==> src/rtl/serial_add_sub_pkg.sv <==
// Shared definitions for the bit-serial add/subtract controller.
// Holds the FSM encoding and the default operand width.
package serial_add_sub_pkg;

  localparam int WIDTH_DEF = 4;

  typedef enum logic [1:0] {
    IDLE = 2'd0,
    RUN  = 2'd1,
    DONE = 2'd2
  } state_e;

endpackage

==> src/rtl/serial_add_sub_ctrl_fadder.sv <==
// One-bit full adder from two half adders and an OR; purely combinational.
// Zero latency, no flow control.
module hadder (
  input  logic a,
  input  logic b,
  output logic s,
  output logic c
);
  assign s = a ^ b;
  assign c = a & b;
endmodule

module fadder (
  input  logic A,
  input  logic B,
  input  logic Cin,
  output logic S,
  output logic Cout
);
  logic s0;
  logic c0;
  logic c1;

  hadder u_ha0 (.a(A),  .b(B),   .s(s0), .c(c0));
  hadder u_ha1 (.a(s0), .b(Cin), .s(S),  .c(c1));

  assign Cout = c0 | c1;
endmodule

==> src/rtl/serial_add_sub_ctrl.sv <==
// Bit-serial add/subtract, LSB first through one shared full adder; done pulses WIDTH+1 cycles
// after start is accepted. start is only accepted in IDLE and is dropped otherwise (no queuing).
module serial_add_sub_ctrl
  import serial_add_sub_pkg::*;
#(
  parameter int WIDTH = WIDTH_DEF
) (
  input  logic             clk,
  input  logic             rst_n,
  input  logic             start,
  input  logic             op,
  input  logic [WIDTH-1:0] a,
  input  logic [WIDTH-1:0] b,
  output logic             busy,
  output logic             done,
  output logic [WIDTH-1:0] result,
  output logic             cout,
  output logic             ovf
);

  localparam int CNT_W = (WIDTH > 1) ? $clog2(WIDTH) : 1;
  localparam logic [CNT_W-1:0] LAST = CNT_W'(WIDTH - 1);

  state_e           state_q, state_d;
  logic [WIDTH-1:0] a_q, a_d;
  logic [WIDTH-1:0] b_q, b_d;
  logic [WIDTH-1:0] acc_q, acc_d;
  logic             carry_q, carry_d;
  logic [CNT_W-1:0] cnt_q, cnt_d;
  logic [WIDTH-1:0] result_q, result_d;
  logic             cout_q, cout_d;
  logic             ovf_q, ovf_d;
  logic             busy_q, busy_d;
  logic             done_q, done_d;

  logic fa_s;
  logic fa_co;

  fadder u_fadder (
    .A    (a_q[0]),
    .B    (b_q[0]),
    .Cin  (carry_q),
    .S    (fa_s),
    .Cout (fa_co)
  );

  always_comb begin
    state_d  = state_q;
    a_d      = a_q;
    b_d      = b_q;
    acc_d    = acc_q;
    carry_d  = carry_q;
    cnt_d    = cnt_q;
    result_d = result_q;
    cout_d   = cout_q;
    ovf_d    = ovf_q;
    busy_d   = 1'b0;
    done_d   = 1'b0;

    case (state_q)
      IDLE: begin
        if (start) begin
          // Subtract is A + ~B + 1: the +1 enters as the initial carry.
          a_d     = a;
          b_d     = op ? ~b : b;
          carry_d = op;
          cnt_d   = '0;
          acc_d   = '0;
          state_d = RUN;
          busy_d  = 1'b1;
        end
      end
      RUN: begin
        a_d     = a_q >> 1;
        b_d     = b_q >> 1;
        acc_d   = {fa_s, acc_q[WIDTH-1:1]};
        carry_d = fa_co;
        if (cnt_q == LAST) begin
          // carry_q here is the carry into the MSB.
          result_d = {fa_s, acc_q[WIDTH-1:1]};
          cout_d   = fa_co;
          ovf_d    = carry_q ^ fa_co;
          state_d  = DONE;
          done_d   = 1'b1;
        end else begin
          cnt_d  = cnt_q + CNT_W'(1);
          busy_d = 1'b1;
        end
      end
      DONE: begin
        state_d = IDLE;
      end
      default: begin
        state_d = IDLE;
      end
    endcase
  end

  always_ff @(posedge clk) begin
    if (!rst_n) begin
      state_q  <= IDLE;
      a_q      <= '0;
      b_q      <= '0;
      acc_q    <= '0;
      carry_q  <= 1'b0;
      cnt_q    <= '0;
      result_q <= '0;
      cout_q   <= 1'b0;
      ovf_q    <= 1'b0;
      busy_q   <= 1'b0;
      done_q   <= 1'b0;
    end else begin
      state_q  <= state_d;
      a_q      <= a_d;
      b_q      <= b_d;
      acc_q    <= acc_d;
      carry_q  <= carry_d;
      cnt_q    <= cnt_d;
      result_q <= result_d;
      cout_q   <= cout_d;
      ovf_q    <= ovf_d;
      busy_q   <= busy_d;
      done_q   <= done_d;
    end
  end

  assign busy   = busy_q;
  assign done   = done_q;
  assign result = result_q;
  assign cout   = cout_q;
  assign ovf    = ovf_q;

endmodule

==> config.mk <==
export PLATFORM = ihp-sg13g2
export DESIGN_NAME = serial_add_sub_ctrl
export DESIGN_NICKNAME = d
export VERILOG_FILES = /design/src/rtl/serial_add_sub_pkg.sv /design/src/rtl/serial_add_sub_ctrl_fadder.sv /design/src/rtl/serial_add_sub_ctrl.sv
export SDC_FILE = /design/constraint.sdc
export NUM_CORES = 1
export LEC_CHECK = 0
export BUFFER_PORTS_ARGS = -buffer_cell sg13g2_buf_2
export CAP_MARGIN = 25
export CORE_UTILIZATION = 45
export CTS_BUF_LIST = sg13g2_buf_8
export CTS_CLUSTER_DIAMETER = 40
export CTS_CLUSTER_SIZE = 7
export DETAILED_ROUTE_END_ITERATION = 8
export PLACE_DENSITY = 0.73
export SLEW_MARGIN = 25
export SYNTH_ARGS = -nofsm -noshare
export SYNTH_HDL_FRONTEND = slang
export SYNTH_HIERARCHICAL = 1
export SYNTH_SLANG_ARGS = --single-unit
export TNS_END_PERCENT = 30
==> constraint.sdc <==
create_clock -name clk -period 1.4 [get_ports clk]
set_input_delay 0.28 -clock clk [delete_from_list [all_inputs] [get_ports clk]]
set_output_delay 0.28 -clock clk [all_outputs]
set_load 0.01 [all_outputs]
==> summary.md, run 1 <==
| Metric | Value |
|---|---|
| Tcrit/Tclk final | `0.702` |
| Overall Global Routing Usage | `0.0497` |
| IO buf count | `19` |
| Sw frac | `0.157` |
| Worst Setup SP | `state_q[1]` |
| Worst-Skew Late Latency | `0.14 ns` |
| Vias in the first global route | `between 900 and 1k` |
| Setup slack at placement | `slightly above 0.4 ns` |
| Row cnt | `18` |
| Final setup margin | `around 0.42 ns` |
| Clock share of power | `0.278` |
| Metal4 WL | `between 50 and 60 um` |
| Worst Min Path Start | `ovf` |
| Max-capacitance violation count | `0` |
| Worst setup EP type | `flip-flop` |
| Required @ worst endpoint | `approximately 1.4 ns` |
| CP Class | `flip-flop to flip-flop` |
| Total CTS buffers | `5` |
| YS warnings | `6` |
| Share of cells above drive strength 1 | `0.167` |
| Internal cell power | `approximately 1300 uW` |
| Initial Utilization | `0.475` |
| Detail Route Antenna Nets | `0` |
| Routed wire length | `3580 um` |
| Drt first pass iters | `4` |
| Worst r2r src | `state_q[1]` |
| Critical path startpoint category | `flip-flop` |
| Num ports | `20` |
| Setup_tns | `0 ns` |
| Peak supply drop | `between 7000 and 8000 uV` |
| Max-fanout violation count | `0` |
| Metal3 WL | `between 1000 and 1500 um` |
| Worst EP arrival | `1.00 ns` |
| Synth cell types | `25` |
| Clock buffer depth | `2` |
| Max H-tree Level | `2` |
| Hold Path Stages | `2` |
| Post-Syn Area | `0.00228 mm^2` |
| Area delta synth->final | `14.5%` |
| DRT Metal2 WL | `around 2000 um` |
| Fillcell total | `about 270` |
| Final setup violation count | `0` |
| R2R setup slack | `around 0.42 ns` |
| Clock-pin slew on the worst setup and hold paths | `roughly 0.03 ns` |
| Drt initial violations | `87` |
| #FFs+latches synth | `24` |
| Sequential-to-total area share from yosys stat | `0.516` |
| Hold_buf cts | `0` |
| DIE AREA | `about 0.011 mm^2` |
| Slew @ Worst Pin | `0.219 ns` |
| Crit Path Max Fanout | `8` |
| ANT cells | `0` |
| Worst Skew | `0.00206 ns` |
| Final layout net count | `about 190` |
| Clock root cell | `buf_8` |
| Pwr per Cell Area | `just under 600 mW/mm^2` |
| Hold Vio Cnt, Final | `0` |
| CTS tree | `built` |
| Core Region | `0.00480 mm^2` |
| Final Util | `0.543` |
| Largest net degree at the start of global routing | `9` |
| Unrepaired setup endpoints after global routing | `no` |
| Hold Path Class | `flip-flop to flip-flop` |
| Syn_area_per_cell | `between 15 and 20 um^2` |
| Initial antenna violation count | `0` |
| Setup repair bufs after CTS | `0` |
| Overall power | `1510 uW` |
| Resized Gates After CTS | `0` |
| Hpwl dp | `2800 um` |
| Vias | `971` |
| DIE HEIGHT | `106 um` |
| Clock Sinks | `24` |
| First-pass GRT wire length | `slightly below 6000 um` |
| Max-slew violation count | `0` |
| Fin crit period | `between 0.9 and 1 ns` |
| N_taps | `0` |
| Syn Inst Count | `roughly 130` |
| Sequential share of power | `0.648` |
| Vias per cell | `roughly 5.6` |
| RePlAce Congestion | `between 0.4 and 0.5` |
| R2R depth | `4` |
| Remaining DRCs | `0` |
| Crit Reg-Reg Endpoint | `result[1]` |
| Status | `finished, final reports clean` |
| Grt ovf | `0` |
| Static leakage | `between 0.1 and 0.15 uW` |
| NetSw | `about 240 uW` |
| Die Wd | `between 100 and 150 um` |
| Logic pwr share | `0.074` |
| Max Freq | `slightly above 1000 MHz` |
| Worst Hold Path EP | `ovf` |
| Max-slew headroom | `0.912` |
| Routed length per instance | `between 20 and 25 um` |
## kinds of logic (layout without fill, tap and decap cells)
| kind of cell | after synthesis | in the layout | share of synthesized area |
|---|---|---|---|
| simple gates | 36 | 36 | 0.143 |
| compound gates | 35 | 35 | 0.151 |
| flops | 24 | 24 | 0.516 |
| buf+inv | 20 | 44 | 0.110 |
| xor+xnor | 7 | 7 | 0.0446 |
| mux | 4 | 4 | 0.0318 |
| other cells | 1 | 24 | 0.00318 |
## state kept, by name (all words and copies together) (netlist names)
register  count
a_q           4
acc_q         3
b_q           4
busy          1
carry_q       1
cnt_q         2
cout          1
done          1
ovf           1
result        4
state_q       2
## metal layers
metal   vias to the layer above  GRT usage  share of wire
Metal1                      526          -              -
Metal4                        0          0          0.015
Metal3                       12     0.0719           0.42
Metal2                      433      0.135           0.57
Metal5                        -          0              0
## per-stage QoR
| stage | hold WS [ns] | cell area (um^2) | instances |
|---|---|---|---|
| floorplan | 0.275 | 2450 | 150 |
| global placement | 0.283 | 2490 | 169 |
| detailed placement | 0.287 | 2490 | 169 |
| CTS | 0.293 | 2610 | 174 |
| global route | 0.313 | 2610 | 174 |
| finish | 0.289 | 2610 | 174 |
## power by group through the flow
stage               clock [uW]  sequential [uW]  combinational, uW
finish                     421              980                112
CTS                        432              980                111
floorplan                    0              985                104
global route               462              982                128
global placement             0              987                107
detailed placement           0              988                110
## placed cells by master (no fill, tap or decap), types with 4 or more instances in the layout
cell      count
nor2_1        4
mux2_1        4
nand3_1       9
tiehi        24
a21oi_1      16
xor2_1        4
o21ai_1      14
buf_8         5
inv_1        12
a221oi_1      5
nand2_1       8
buf_2        19
dfrbpq_1     24
nor3_1        4
buf_1         8
## worst max path at each step
stage,endpoint,slack [ns],cells after the start
floorplan,ovf,0.54,6
CTS,result[1],0.42,4
finish,result[1],0.42,4
detailed placement,a_q[2],0.41,4
global placement,a_q[0],0.45,4
global route,cout,0.34,4
## cell usage after synthesis
cell type / instances / area share
a21oi_1: 16 / 0.064
a221oi_1: 5 / 0.032
and2_1: 3 / 0.012
buf_16: 2 / 0.040
buf_2: 2 / 0.0080
buf_4: 2 / 0.013
buf_8: 2 / 0.021
dfrbpq_1: 24 / 0.52
inv_1: 12 / 0.029
mux2_1: 4 / 0.032
nand2_1: 8 / 0.025
nand2b_1: 1 / 0.0040
nand2b_2: 1 / 0.0064
nand3_1: 9 / 0.036
nor2_1: 4 / 0.013
nor2_2: 1 / 0.0048
nor2b_1: 1 / 0.0040
nor2b_2: 2 / 0.011
nor3_1: 4 / 0.016
nor3_2: 1 / 0.0072
o21ai_1: 14 / 0.056
or2_1: 1 / 0.0040
tiehi: 1 / 0.0032
xnor2_1: 3 / 0.019
xor2_1: 4 / 0.025
## cell type report
class / count / area [um^2] / share of cell area
Clock buffer: 5 / 118 / 0.0452
Inverter: 12 / 65.3 / 0.0250
Multi-Input combinational cell: 82 / 846 / 0.324
Sequential cell: 24 / 1180 / 0.451
Tie cell: 24 / 174 / 0.0668
Timing Repair Buffer: 27 / 230 / 0.0883
## worst max-delay path: stages (launching register included)
cell and delay [ns]:
dfrbpq_1 0.23, nand2b_2 0.20, buf_1 0.19, o21ai_1 0.14, a21oi_1 0.10
No activity file was read; power rests on OpenSTA's default activity.
==> run 2, diff against run 1 <==
- ABC_AREA: unset -> 1
- clock period: 1.4 -> 0.98 ns (I/O delays scaled with it)
==> summary.md, run 2 <==
| Metric | Value |
|---|---|
| Placed cells | `175 (+3.6%)` |
| Worst setup EP type | `flip-flop` |
| CP peak stage delay | `0.19 ns (-0.04 ns)` |
| Vias per cell | `5.04 (-9.7%)` |
| Logic pwr share | `0.072 (-0.002)` |
| Crit-path leading delay family | `simple AND/OR/NAND/NOR gates` |
| Status | `finished, final reports clean` |
| Required @ worst endpoint | `1.00 ns (-0.41 ns)` |
| Largest net degree at the start of global routing | `9 (unchanged)` |
| Metal3 WL | `1400 um (-6.9%)` |
| Initial antenna violation count | `0 (unchanged)` |
| Max-fanout violation count | `0 (unchanged)` |
| Synth Flop Type | `dfrbpq_1` |
| Fin crit period | `0.891 ns (-0.0929 ns)` |
| Hold Vio Cnt, Final | `0 (unchanged)` |
| Hpwl dp | `2560 um (-8.7%)` |
| Sw frac | `0.161 (+0.00330)` |
| Fillcell total | `235 (-14%)` |
| Worst Skew | `0.00158 ns (-0.000479 ns)` |
| Setup_tns | `0 ns (unchanged)` |
| Row cnt | `17 (-1)` |
| Cell chain of the critical path | `xor2_1, nand2_1, inv_1, inv_2, nand2_2, nand3_1, nand2_1, nand2_1, a21oi_1` |
| YS warnings | `6 (unchanged)` |
| Clock root cell | `buf_8` |
| DRT Metal2 WL | `1870 um (-7.5%)` |
| Metal4 WL | `52 um (unchanged)` |
| Max-capacitance violation count | `0 (unchanged)` |
| Overall power | `2170 uW (+43%)` |
| Detail Route Antenna Nets | `0 (unchanged)` |
| Synth cell types | `20 (-20%)` |
| Routed wire length | `3320 um (-7.2%)` |
| Max-slew violation count | `0 (unchanged)` |
| Worst-Skew Late Latency | `0.14 ns (about the same)` |
| Fin cells | `180 (+3.4%)` |
| Drt initial violations | `54 (-38%)` |
| Clock-pin slew on the worst setup and hold paths | `0.03 ns (about the same)` |
| Slowest-stage cell, CP | `dfrbpq_1` |
| Area delta synth->final | `22.8%` |
| Routed length per instance | `18.5 um (-10%)` |
| RePlAce Congestion | `0.454 (-7.6%)` |
| Total stage count of the critical path | `9 (+5)` |
| ANT cells | `0 (unchanged)` |
| IO buf count | `19 (unchanged)` |
| Final setup violation count | `0 (unchanged)` |
| Critical path startpoint category | `flip-flop` |
| N_taps | `0 (unchanged)` |
| CP dominant cell by count | `nand2_1` |
| Hold_buf cts | `0 (unchanged)` |
| Max-slew headroom | `0.921 (+0.00893)` |
| Num ports | `20 (unchanged)` |
| Syn_area_per_cell | `16.6 um^2 (-7.6%)` |
| DIE HEIGHT | `104 um (-2.1%)` |
| Drt first pass iters | `4 (unchanged)` |
| Clock share of power | `0.281 (+0.003)` |
| #FFs+latches synth | `24 (unchanged)` |
| Most common cell in the netlist | `dfrbpq_1` |
| Top-area cell type share of the netlist area | `0.550 (+0.0337)` |
| Hold Path Stages | `3 (+1)` |
| First-pass GRT wire length | `5570 um (-6.3%)` |
| Static leakage | `0.125 uW (-15%)` |
| Final layout net count | `194 (+3.2%)` |
| Post-Syn Area | `0.00214 mm^2 (-6.1%)` |
| Vias in the first global route | `975 (-2.4%)` |
| Syn Inst Count | `129 (+1.6%)` |
| CTS tree | `built` |
| Initial Utilization | `0.485 (+0.0103)` |
| Max Freq | `1120 MHz (+10%)` |
| CP Class | `flip-flop to flip-flop` |
| Pwr per Cell Area | `825 mW/mm^2 (+42%)` |
| R2R depth | `9 (+5)` |
| Overall Global Routing Usage | `0.0477 (-0.00201)` |
| Peak supply drop | `10900 uV (+44%)` |
| Worst EP arrival | `0.91 ns (-0.09 ns)` |
| DIE AREA | `0.0108 mm^2 (-4.1%)` |
| Hold Path Class | `primary input to flip-flop` |
| Slew @ Worst Pin | `0.197 ns (-0.0224 ns)` |
| Setup repair bufs after CTS | `0 (unchanged)` |
| Grt ovf | `0 (unchanged)` |
| Internal cell power | `1820 uW (+43%)` |
| Finished layout cell area | `0.00263 mm^2 (+0.70%)` |
| Cell taking the most area after synthesis | `dfrbpq_1` |
| Remaining DRCs | `0 (unchanged)` |
| Most frequent cells in the layout | `tiehi, dfrbpq_1, nor2_1` |
| NetSw | `348 uW (+46%)` |
| Tcrit/Tclk final | `0.909 (+0.206)` |
| Commonest cells in the netlist | `dfrbpq_1, nor2_1, nand2_1, a21oi_1, nor2_2` |
| Most common cell after layout, fill and taps aside | `tiehi` |
| Sequential-to-total area share from yosys stat | `0.550 (+0.0337)` |
| Crit Path Max Fanout | `3 (-5)` |
| Top cells by area in the synthesized netlist | `dfrbpq_1, nor2_1, nand2_1, nor3_2, xor2_1` |
| Sequential share of power | `0.647 (about the same)` |
| Worst Path Buf+Inv | `2 (+1)` |
| Vias | `907 (-6.6%)` |
| Die Wd | `104 um (-2.1%)` |
| Clock Sinks | `24 (unchanged)` |
| Share of cells above drive strength 1 | `0.272 (+0.106)` |
| Core Region | `0.00441 mm^2 (-8.1%)` |
| DP Area | `0.00251 mm^2 (+0.66%)` |
| Clock buffer depth | `2 (unchanged)` |
| Max H-tree Level | `2 (unchanged)` |
| Total CTS buffers | `5 (unchanged)` |
| Unrepaired setup endpoints after global routing | `no` |
==> run 2: final timing paths <==
kind / startpoint / endpoint / slack [ns]
setup / recovery: a_q[0] / carry_q / 0.09
hold / removal: a[3] / a_q[3] / 0.25
setup reg to reg: a_q[0] / carry_q / 0.09
hold reg to reg: a_q[2] / a_q[2] / 0.30
==> run 2: final cells by class <==
cell class	count	area, um^2	area share
clock buffer	5	118	0.0449
multi-input combinational	93	871	0.331
inverter	9	68.9	0.0262
sequential	24	1180	0.448
timing repair buffer	25	218	0.0829
tie	24	174	0.0663
==> run 2: worst register-to-register path, stage by stage, from the launching register on <==
cell and delay, ns:
dfrbpq_1 0.19, xor2_1 0.13, nand2_1 0.06, inv_1 0.05
inv_2 0.03, nand2_2 0.05, nand3_1 0.08, nand2_1 0.05
nand2_1 0.05, a21oi_1 0.07
==> run 2: metrics by stage <==
step                 util  worst slack (ns)  hold WS [ns]
global route        0.596           0.00777         0.251
floorplan               -             0.142         0.279
detailed placement  0.568            0.0772         0.302
global placement    0.568            0.0829         0.289
finish              0.596            0.0895         0.250
CTS                 0.595            0.0824         0.248
==> run 2: power groups by stage <==
stage / clock network, uW / registers, uW / logic (uW)
6_report: 609 / 1400 / 155
5_1_grt: 665 / 1400 / 178
4_1_cts: 627 / 1400 / 155
3_5_place_dp: 0 / 1410 / 154
3_3_place_gp: 0 / 1410 / 152
2_1_floorplan: 0 / 1410 / 103
==> run 2: routing by layer <==
| metal | global-route usage | vias up | share of wire |
|---|---|---|---|
| Metal1 | - | 517 | - |
| Metal2 | 0.123 | 375 | 0.56 |
| Metal3 | 0.0740 | 15 | 0.42 |
| Metal4 | 0 | 0 | 0.016 |
| Metal5 | 0 | - | 0 |
==> run 2: what timing repair did <==
| action | CTS | global route |
|---|---|---|
| hold endpoints to repair | 0 | 0 |
| gates resized for setup | 0 | 1 |
| endpoints found under the setup margin | 0 | 2 |
==> run 2: logic make-up (layout without fill, tap and decap cells) <==
group                     count (synthesis)  count (layout)  synth area share
xor gates and xnor gates                  7               7            0.0475
DFF                                      24              24             0.550
other                                     1              24           0.00339
AOI/OAI and AO/OA                        18              18            0.0788
and+or+nand+nor                          68              68             0.281
buffers and inverters                    11              39            0.0399
==> run 3, diff against run 2 <==
- CORE_MARGIN: unset -> 20
==> summary.md, run 3 (synthesis gave the netlist of run 2 again) <==
| Metric | Value |
|---|---|
| Status | `finished, final reports clean` |
| DIE HEIGHT | `109 um (+4.8%)` |
| Max-slew headroom | `0.912 (-0.00933)` |
| Max-capacitance violation count | `0 (unchanged)` |
| Largest net degree at the start of global routing | `9 (unchanged)` |
| CP Class | `flip-flop to flip-flop` |
| Worst hold slack | `0.247 ns (-0.00334 ns)` |
| DIE AREA | `0.0119 mm^2 (+9.9%)` |
| Vias per cell | `5.11 (+1.4%)` |
| Total CTS buffers | `5 (unchanged)` |
| Max Freq | `1120 MHz (about the same)` |
| Worst-Skew Late Latency | `0.14 ns (about the same)` |
| Max-slew violation count | `0 (unchanged)` |
| Worst Skew | `0.00333 ns (+0.00175 ns)` |
| Clock-pin slew on the worst setup and hold paths | `0.03 ns (about the same)` |
| Setup slack at placement | `0.0428 ns (-0.0344 ns)` |
| Detail Route Antenna Nets | `0 (unchanged)` |
| Overall Global Routing Usage | `0.0427 (-0.00507)` |
| Row cnt | `17 (unchanged)` |
| CP peak stage delay | `0.23 ns (+0.04 ns)` |
| Clock buffer depth | `2 (unchanged)` |
| Initial antenna violation count | `0 (unchanged)` |
| Final setup margin | `0.0895 ns (+0.0000499 ns)` |
| Die Wd | `109 um (+4.8%)` |
| CTS tree | `built` |
| Grt ovf | `0 (unchanged)` |
| Crit Path Max Fanout | `6 (+3)` |
| Hold Path Class | `primary input to flip-flop` |
| Most common cell after layout, fill and taps aside | `tiehi` |
| Routed wire length | `3420 um (+3.0%)` |
| Most frequent cells in the layout | `tiehi, nor2_1, dfrbpq_1` |
| Initial Utilization | `0.485 (unchanged)` |
| Core Region | `0.00441 mm^2 (unchanged)` |
| Clock Sinks | `24 (unchanged)` |
| Setup_tns | `0 ns (unchanged)` |
| Slew @ Worst Pin | `0.220 ns (+0.0234 ns)` |
| Register area | `0.00118 mm^2 (+0.15%)` |
| Fillcell total | `248 (+5.5%)` |
| Area delta synth->final | `23.7%` |
| Drt first pass iters | `4 (unchanged)` |
| Crit-path leading delay family | `compound AO/OA/AOI/OAI gates` |
| Routed length per instance | `18.8 um (+1.8%)` |
| Num ports | `20 (unchanged)` |
| Worst setup EP type | `flip-flop` |
| Max-fanout violation count | `0 (unchanged)` |
| Final setup violation count | `0 (unchanged)` |
| Share of cells above drive strength 1 | `0.286 (+0.0135)` |
| Drt initial violations | `56 (+3.7%)` |
| ANT cells | `0 (unchanged)` |
| Unrepaired setup endpoints after global routing | `yes` |
| Worst EP arrival | `0.90 ns (about the same)` |
| Final layout net count | `196 (+1.0%)` |
| First-pass GRT wire length | `5620 um (+0.92%)` |
| Static leakage | `0.121 uW (-3.1%)` |
| Peak supply drop | `6750 uV (-38%)` |
| Clock root cell | `buf_8` |
| Fin crit period | `0.890 ns (-0.0000499 ns)` |
| Hold Vio Cnt, Final | `0 (unchanged)` |
| Tcrit/Tclk final | `0.909 (about the same)` |
| IO buf count | `19 (unchanged)` |
| N_taps | `0 (unchanged)` |
| RePlAce Congestion | `0.511 (+13%)` |
| Cell chain of the critical path | `o21ai_1, buf_2, nand2_1, a21oi_1` |
| Multi-input logic area | `871 um^2 (unchanged)` |
| Remaining DRCs | `0 (unchanged)` |
| Vias | `930 (+2.5%)` |
| Critical path startpoint category | `flip-flop` |
| Worst Path Buf+Inv | `1 (-1)` |
| Required @ worst endpoint | `0.99 ns (about the same)` |
| Pwr per Cell Area | `820 mW/mm^2 (-0.57%)` |
| Hpwl dp | `2690 um (+5.3%)` |
| Slowest-stage cell, CP | `dfrbpq_1` |
| Vias in the first global route | `943 (-3.3%)` |
| Max H-tree Level | `2 (unchanged)` |
[run 3: cell types whose count changed in the layout (fill, tap and decap cells not counted), sizes merged]
| cell | change |
|---|---|
| buf | +2 |
[run 3: per-layer routing]
| metal | share of wire | routed length, um | global-route usage |
|---|---|---|---|
| Metal3 | 0.41 | 1390 | 0.0637 |
| Metal4 | 0.0050 | 17 | 0 |
| Metal5 | 0 | 0 | 0 |
| Metal2 | 0.59 | 2020 | 0.113 |
[run 3: final cells by class]
class,instances,share of cell area
repair buffers,27,0.0884
flip-flops and latches,24,0.446
inverters,9,0.0267
clock buffers,5,0.0446
tie cells,24,0.0658
multi-input cells,93,0.329
[run 3: metrics by stage]
stage	total power, uW	cell area (um^2)	instances	util
3_3_place_gp	1560	2510	175	0.569
2_1_floorplan	1510	2310	152	-
4_1_cts	2180	2630	180	0.596
3_5_place_dp	1570	2510	175	0.569
5_1_grt	2250	2650	182	0.600
6_report	2170	2650	182	0.600
[run 3: repair_timing]
action                                  CTS  global route
resized for setup                         0             3
hold endpoints to repair                  0             0
endpoints found under the setup margin    0             5
hold buffers                              0             0
setup buffers                             0             2
[run 3: tightest hold or removal path, stage by stage]
cell and delay [ns]:
buf_2 0.06, nand3_1 0.04, a21oi_1 0.06
[run 3: where the power goes]
part           internal [uW]  switching (uW)
registers               1380            20.5
logic                   63.2            97.7
clock network            376             230
total                   1820             349
[run 3: path summary, 6_finish.rpt]
kind	start	endpoint	slack [ns]	cells after the start
min	a[3]	a_q[3]	0.25	3
min reg2reg	a_q[3]	a_q[3]	0.31	2
max reg2reg	state_q[0]	a_q[2]	0.09	4
max	state_q[0]	a_q[2]	0.09	4
